**src/rtl/mul_pkg.sv**
```systemverilog
// Shared types and width helpers for the sequential multiplier.
package mul_pkg;

    typedef enum logic [1:0] {
        IDLE = 2'd0,
        BUSY = 2'd1,
        DONE = 2'd2
    } state_t;

    localparam int DEFAULT_WIDTH = 4;

    // Product width for a given operand width.
    function automatic int prod_width(input int w);
        return 2 * w;
    endfunction

    // Row counter width; at least one bit so WIDTH=2 still has a counter.
    function automatic int cnt_width(input int w);
        return (w <= 2) ? 1 : $clog2(w);
    endfunction

endpackage

```
**src/rtl/mul_pp_row.sv**
```systemverilog
// One partial-product row: the already-extended multiplicand shifted to the
// row position, gated by the multiplier bit, negated for the signed MSB row.
module mul_pp_row
    import mul_pkg::*;
#(
    parameter int WIDTH = DEFAULT_WIDTH
) (
    input  logic [2*WIDTH-1:0]          a_ext,
    input  logic                        b_bit,
    input  logic [cnt_width(WIDTH)-1:0] row,
    input  logic                        is_signed,
    input  logic                        is_last,
    output logic [2*WIDTH-1:0]          term
);

    logic [2*WIDTH-1:0] shifted;

    // Row term is returned already negated when it carries negative weight,
    // so the accumulator only ever adds.
    always_comb begin
        shifted = a_ext << row;
        term    = '0;
        if (b_bit) begin
            if (is_signed && is_last)
                term = -shifted;
            else
                term = shifted;
        end
    end

endmodule

```
**src/rtl/seq_signed_multiplier.sv**
```systemverilog
// Iterative signed/unsigned multiplier: one partial-product row per clock,
// valid/ready on both the operand and the product side.
module seq_signed_multiplier
    import mul_pkg::*;
#(
    parameter int WIDTH = DEFAULT_WIDTH
) (
    input  logic                 clk,
    input  logic                 rst_n,
    input  logic                 in_valid,
    output logic                 in_ready,
    input  logic [WIDTH-1:0]     in_a,
    input  logic [WIDTH-1:0]     in_b,
    input  logic                 in_signed,
    output logic                 out_valid,
    input  logic                 out_ready,
    output logic [2*WIDTH-1:0]   out_product
);

    localparam int PW    = prod_width(WIDTH);
    localparam int CNT_W = cnt_width(WIDTH);

    state_t             state_reg, state_next;
    logic [WIDTH-1:0]   a_reg, b_reg;
    logic               signed_reg;
    logic [CNT_W-1:0]   count_reg;
    logic [PW-1:0]      acc_reg;
    logic [PW-1:0]      product_reg;
    logic [PW-1:0]      a_ext;
    logic [PW-1:0]      row_term;
    logic [PW-1:0]      acc_sum;
    logic               last_row;

    assign last_row = (count_reg == CNT_W'(WIDTH - 1));
    assign a_ext    = signed_reg ? {{WIDTH{a_reg[WIDTH-1]}}, a_reg}
                                 : {{WIDTH{1'b0}}, a_reg};
    assign acc_sum  = acc_reg + row_term;

    mul_pp_row #(.WIDTH(WIDTH)) u_pp_row (
        .a_ext     (a_ext),
        .b_bit     (b_reg[count_reg]),
        .row       (count_reg),
        .is_signed (signed_reg),
        .is_last   (last_row),
        .term      (row_term)
    );

    // State register.
    always_ff @(posedge clk) begin
        if (!rst_n)
            state_reg <= IDLE;
        else
            state_reg <= state_next;
    end

    // Next-state logic: accept in IDLE, count rows in BUSY, wait for consumer in DONE.
    always_comb begin
        state_next = state_reg;
        unique case (state_reg)
            IDLE:    if (in_valid)  state_next = BUSY;
            BUSY:    if (last_row)  state_next = DONE;
            DONE:    if (out_ready) state_next = IDLE;
            default: state_next = IDLE;
        endcase
    end

    // Datapath: latch operands on accept, accumulate one row per BUSY cycle,
    // capture the final sum into the output register on the last row.
    always_ff @(posedge clk) begin
        if (!rst_n) begin
            a_reg       <= '0;
            b_reg       <= '0;
            signed_reg  <= 1'b0;
            count_reg   <= '0;
            acc_reg     <= '0;
            product_reg <= '0;
        end else begin
            unique case (state_reg)
                IDLE: begin
                    if (in_valid) begin
                        a_reg      <= in_a;
                        b_reg      <= in_b;
                        signed_reg <= in_signed;
                        count_reg  <= '0;
                        acc_reg    <= '0;
                    end
                end
                BUSY: begin
                    acc_reg <= acc_sum;
                    if (last_row)
                        product_reg <= acc_sum;
                    else
                        count_reg <= count_reg + CNT_W'(1);
                end
                default: ;
            endcase
        end
    end

    assign in_ready    = (state_reg == IDLE);
    assign out_valid   = (state_reg == DONE);
    assign out_product = product_reg;

endmodule

```
**config.mk**
```make
export PLATFORM = ihp-sg13g2
export DESIGN_NAME = seq_signed_multiplier
export DESIGN_NICKNAME = d
export VERILOG_FILES = /design/src/rtl/mul_pkg.sv /design/src/rtl/mul_pp_row.sv /design/src/rtl/seq_signed_multiplier.sv
export SDC_FILE = /design/constraint.sdc
export NUM_CORES = 1
export LEC_CHECK = 0
export BUFFER_PORTS_ARGS = -buffer_cell sg13g2_buf_4
export CORE_UTILIZATION = 47
export CTS_BUF_LIST = sg13g2_buf_4 sg13g2_buf_8
export DETAILED_ROUTE_END_ITERATION = 10
export MAX_ROUTING_LAYER = Metal4
export PLACE_DENSITY = 0.69
export SLEW_MARGIN = 10
export SYNTH_ARGS = -nofsm -noshare
export SYNTH_HDL_FRONTEND = slang
export SYNTH_SLANG_ARGS = --single-unit
export TNS_END_PERCENT = 1
```
**constraint.sdc**
```tcl
create_clock -name clk -period 1.6 [get_ports clk]
set_input_delay 0.32 -clock clk [delete_from_list [all_inputs] [get_ports clk]]
set_output_delay 0.32 -clock clk [all_outputs]
set_load 0.01 [all_outputs]
```
==> results of run 1 <==
-- area by class of cell --
| type | count | area [µm²] |
|---|---|---|
| clock buffer | 9 | 131 |
| clock inverter | 7 | 38.1 |
| fill | 465 | 2660 |
| inverter | 18 | 107 |
| multi-input combinational | 215 | 2220 |
| sequential | 29 | 1430 |
| tie | 29 | 210 |
| timing repair buffer | 114 | 1050 |
-- cell usage in the layout (no fill, tap or decap), types with 2 or more instances in the layout --
master	instances
a21o_1	9
a21oi_1	22
a221oi_1	5
a22oi_1	11
and2_1	9
and4_1	4
buf_1	74
buf_2	16
buf_4	31
buf_8	2
dfrbpq_1	25
dfrbpq_2	4
inv_1	22
inv_2	2
mux2_1	10
mux4_1	2
nand2_1	25
nand2b_1	6
nand3_1	22
nand3b_1	3
nand4_1	5
nor2_1	23
nor2b_1	7
nor3_1	7
nor3_2	2
o21ai_1	27
tiehi	29
xnor2_1	5
xor2_1	2
-- path summary, 6_finish.rpt --
kind,endpoint,depth (start not counted),startpoint
setup / recovery,acc_reg[7],13,count_reg[1]
setup reg to reg,acc_reg[7],13,count_reg[1]
hold / removal,signed_reg,3,in_signed
hold reg to reg,out_product[0],2,out_product[0]
-- logic make-up after synthesis --
| group | Yosys count |
|---|---|
| muxes | 13 |
| other | 1 |
| AOI/OAI and AO/OA | 75 |
| buffers and inverters | 31 |
| xor gates and xnor gates | 7 |
| and+or+nand+nor | 120 |
| DFF | 29 |
-- worst min-delay path: cells and delay by family --
family | cells | cell delay (ns)
AO/OA/AOI/OAI | 1 | 0.05
buffers and inverters | 1 | 0.06
AND/OR/NAND/NOR | 1 | 0.03
-- report_power, final --
| group | internal [mW] | total [mW] | switching, mW |
|---|---|---|---|
| clock | 0.219 | 0.408 | 0.190 |
| combinational | 0.0889 | 0.184 | 0.0954 |
| sequential | 1.00 | 1.01 | 0.0115 |
| total | 1.31 | 1.61 | 0.296 |
-- through the flow --
stage | total power, mW | setup TNS, ns | cells | setup WS [ns]
2_1_floorplan | 1.13 | -0.0545 | 304 | -0.0354
3_3_place_gp | 1.20 | -0.585 | 395 | -0.126
3_5_place_dp | 1.20 | -0.883 | 395 | -0.213
4_1_cts | 1.61 | -0.777 | 421 | -0.149
5_1_grt | 1.67 | -1.98 | 421 | -0.299
6_report | 1.61 | -0.883 | 421 | -0.155
-- metal layers --
layer | track usage | share of wire
Metal3 | 0.112 | 0.42
Metal2 | 0.189 | 0.55
Metal5 | - | 0
Metal4 | 0 | 0.031
-- what timing repair did --
| item | 4_1_cts | 5_1_grt |
|---|---|---|
| endpoints found under the setup margin | 8 | 12 |
| setup buffers | 10 | 0 |
| gates resized for setup | 12 | 5 |
| pin swaps | 11 | 5 |
==> flow_summary.yaml, run 1 <==
run_status:
  status: "finished, violations left"
  violations: "setup timing"
layout:
  final_nets: 429
  utilization: 0.661
  antennaDiodeCount: 0
  layout-drive-gt1-share: 0.150
  fin_area_um2: 5180
  syn2layout_area_growth_pct: 34.5
synth:
  yosysMostFrequentCell: "dfrbpq_1"
  synth_comb_area_leader: "simple AND/OR/NAND/NOR gates"
  synth-seq-cells: 29
  synth_top_cell_area_share: 0.369
  synth_cells: 276
  yosys_warnings: 1
  synth_area_um2: 3850
  avgSynthCellArea_um2: 14.0
  synthSimpleGateAreaFrac: 0.274
  synth_xor_area_frac: 0.0264
  synth_common_cells: "dfrbpq_1 (29), o21ai_1 (27), nand2_1 (26)"
  muxShareOfSynthArea: 0.0716
  synth_cell_type_count: 31
  yosys.area.top_type: "dfrbpq_1"
  synth_ff_type: "dfrbpq_1"
  seq_area_frac_synth: 0.369
  synth_compound_area_frac: 0.197
  yosys-top-cells-area: "dfrbpq_1 (37%), o21ai_1 (6.4%), a21oi_1 (5.4%)"
global_route:
  antenna_found_initial: 0
  grt_pass1_wl_um: 13200
  grt_start_max_net_pins: 9
  grt_pass1_vias: 2403
  overflow: 0
  track_usage: 0.101
worst_setup_path:
  critical-path-top-delay-family: "compound AO/OA/AOI/OAI gates"
  crit_path_max_fanout: 6
  cp_slowest_stage_delay_ns: 0.20
  cp-start-kind: "flop"
  crit_type: "reg2reg"
  endpoint_kind: "flop"
  critPathSlowestCell: "dfrbpq_2"
  regToRegSetupSlack_ns: -0.16
  required_ns: 1.69
  cp.arrival_ns: 1.84
  worst-path-buf-inv: 4
  cp_cell_sequence: "buf_8, buf_8, nand2_2, nand3_1, a221oi_1, buf_2, mux2_1, buf_1, a22oi_1, mux2_1, a221oi_1, nand4_1, o21ai_1"
place:
  gp_congestion: 0.588
  place_area_um2: 4880
  hpwl_um: 6210
  port_buffers: 22
timing:
  setup_viol: 8
  fmax_ghz: 0.570
  hold_violations: 0
  slew_headroom: 0.887
  tightest_slew_ns: 0.282
  period_minus_slack_ns: 1.76
  hold_ws_ns: 0.270
  grt_setup_unrepaired: "yes"
  worst_slack_ns: -0.155
  timing.final.crit_share: 1.10
  clock_skew_ns: 0.00746
  slew_viol_final: 0
  drv_fanout: 0
power:
  leakagePower_nw: 182
  peakVddDrop_v: 0.00291
  power_density_nw_per_um2: 310
clock_network:
  h-tree-depth: 3
  clk_latency_ns: 0.22
  clockRootBuffer: "buf_4"
  cts_num_sinks: 29
  tritoncts: "done"
  numCtsBuffers: 9
  clk_pin_slew_ns: 0.04
  hold_buffers: 0
  clockBufferDepth: 2
routing:
  dr_total_vias: 2256
  drt-total-wl_um: 7740
  wire_per_inst_um: 18.4
  dr.first_iter.drc_count: 115
  metal3_length_um: 3220
  wl_metal4_um: 238
  vias_per_cell: 5.36
  postRouteAntennaNets: 0
  drt-metal2-wl_um: 4280
  drc: 0
  dr.pass1.iters: 4
die:
  core_area_um2: 7850
  dieArea_um2: 15800
  io_pins: 23
  die_w_um: 126
  start_util: 0.491
  nWellTaps: 0
  num_rows: 23
  die_h_um: 126
hold_path:
  hold_class: "in2reg"
run:
  maxCapViolCount: 0
No activity file was read; power rests on OpenSTA's default activity.
==> run 2, diff against run 1 <==
Settings changed: REMOVE_ABC_BUFFERS set to 1.
==> flow_summary.yaml, run 2 (synthesis gave the netlist of run 1 again) <==
run_status:
  status: "finished, violations left"
  violations: "setup timing"
worst_setup_path:
  crit_type: "reg2reg"
  regToRegSetupSlack_ns: -0.20
  cp.arrival_ns: 1.89
  cp-start-kind: "flop"
  endpoint_kind: "flop"
  crit_path_max_fanout: 8
  required_ns: 1.69
die:
  dieArea_um2: 15800
  die_h_um: 126
  core_area_um2: 7850
  io_pins: 23
  start_util: 0.491
  nWellTaps: 0
  die_w_um: 126
  num_rows: 23
layout:
  nFillCells: 442
  layoutNonFillerInstCount: 412
  layout-drive-gt1-share: 0.129
  final_nets: 424
  utilization: 0.656
  syn2layout_area_growth_pct: 33.6
  layout_commonest_cell: "buf_1"
  mostFrequentLayoutCells: "buf_1 (74), buf_4 (33), tiehi (29), o21ai_1 (27)"
  antennaDiodeCount: 0
timing:
  hold_violations: 0
  fin_setup_tns_ns: -1.22
  setup_viol: 8
  clock_skew_ns: 0.00445
  tightest_slew_ns: 0.196
  fmax_ghz: 0.556
  drv_fanout: 0
  worst_slack_ns: -0.200
  period_minus_slack_ns: 1.80
  grt_setup_unrepaired: "yes"
  slew_headroom: 0.922
  timing.final.crit_share: 1.12
  slew_viol_final: 0
clock_network:
  numCtsBuffers: 9
  clockBufferDepth: 2
  clk_pin_slew_ns: 0.04
  tritoncts: "done"
  cts_num_sinks: 29
  clk_latency_ns: 0.22
  h-tree-depth: 3
  clockRootBuffer: "buf_4"
  hold_buffers: 0
global_route:
  overflow: 0
  grt_pass1_vias: 2376
  grt-busiest-layer: "Metal2"
  antenna_found_initial: 0
  metal3_usage: 0.114
  grt_start_max_net_pins: 9
  gr-usage-metal2: 0.201
  grt_pass1_wl_um: 13800
  track_usage: 0.107
  metal4_usage: 0.00362
place:
  hpwl_um: 6420
  port_buffers: 22
  placed_cells: 394
  gp_congestion: 0.576
power:
  p_total_mw: 1.60
  leakagePower_nw: 191
  power_density_nw_per_um2: 310
  peakVddDrop_v: 0.00280
routing:
  dr.pass1.iters: 4
  dr_total_vias: 2316
  postRouteAntennaNets: 0
  drt-total-wl_um: 8190
  wire_per_inst_um: 19.9
  drc: 0
  dr.first_iter.drc_count: 129
  vias_per_cell: 5.62
hold_path:
  hold_class: "in2reg"
run:
  maxCapViolCount: 0
-- run 2: layout make-up --
type | instances | area [µm²] | area share
flip-flops and latches | 29 | 1430 | 0.277
clock inverters | 3 | 16.3 | 0.00317
multi-input cells | 215 | 2210 | 0.429
clock buffers | 9 | 131 | 0.0254
tie cells | 29 | 210 | 0.0409
repair buffers | 109 | 1040 | 0.203
inverters | 18 | 111 | 0.0215
-- run 2: path summary, 6_finish.rpt --
path | startpoint | to | depth (start not counted)
max | count_reg[1] | acc_reg[7] | 11
min | in_b[0] | b_reg[0] | 3
max reg2reg | count_reg[1] | acc_reg[7] | 11
min reg2reg | out_product[0] | out_product[0] | 2
-- run 2: worst max-delay path, stage by stage (launching register included) --
cell and delay, ns:
dfrbpq_2 0.24, mux2_1 0.20, a22oi_1 0.11, buf_2 0.13, nor2b_1 0.04, a221oi_1 0.18, nand4_1 0.21, nand3_1 0.09
buf_2 0.11, a21o_1 0.08, nand4_1 0.17, o21ai_1 0.11
-- run 2: per-stage QoR --
step           hold WS, ns  worst slack (ns)  area, µm²
6_report             0.264            -0.200       5150
5_1_grt              0.241            -0.337       5150
4_1_cts              0.252            -0.123       5080
3_5_place_dp         0.298            -0.177       4890
3_3_place_gp         0.292            -0.107       4890
2_1_floorplan        0.288            -0.281       3930
-- run 2: report_power, final --
part | internal, mW | switching [mW]
clock | 0.211 | 0.180
combinational | 0.0933 | 0.0963
sequential | 1.00 | 0.0143
total | 1.31 | 0.291
-- run 2: routing by layer --
layer   up-vias  wire [µm]
Metal4        0        359
Metal2     1008       4460
Metal3       60       3360
Metal5        -          0
Metal1     1248          -
-- run 2: what timing repair did --
action	4_1_cts	5_1_grt
gates resized for setup	8	6
pin swaps	9	9
setup endpoints to repair	9	12
setup buffers	1	5
hold endpoints to repair	0	0
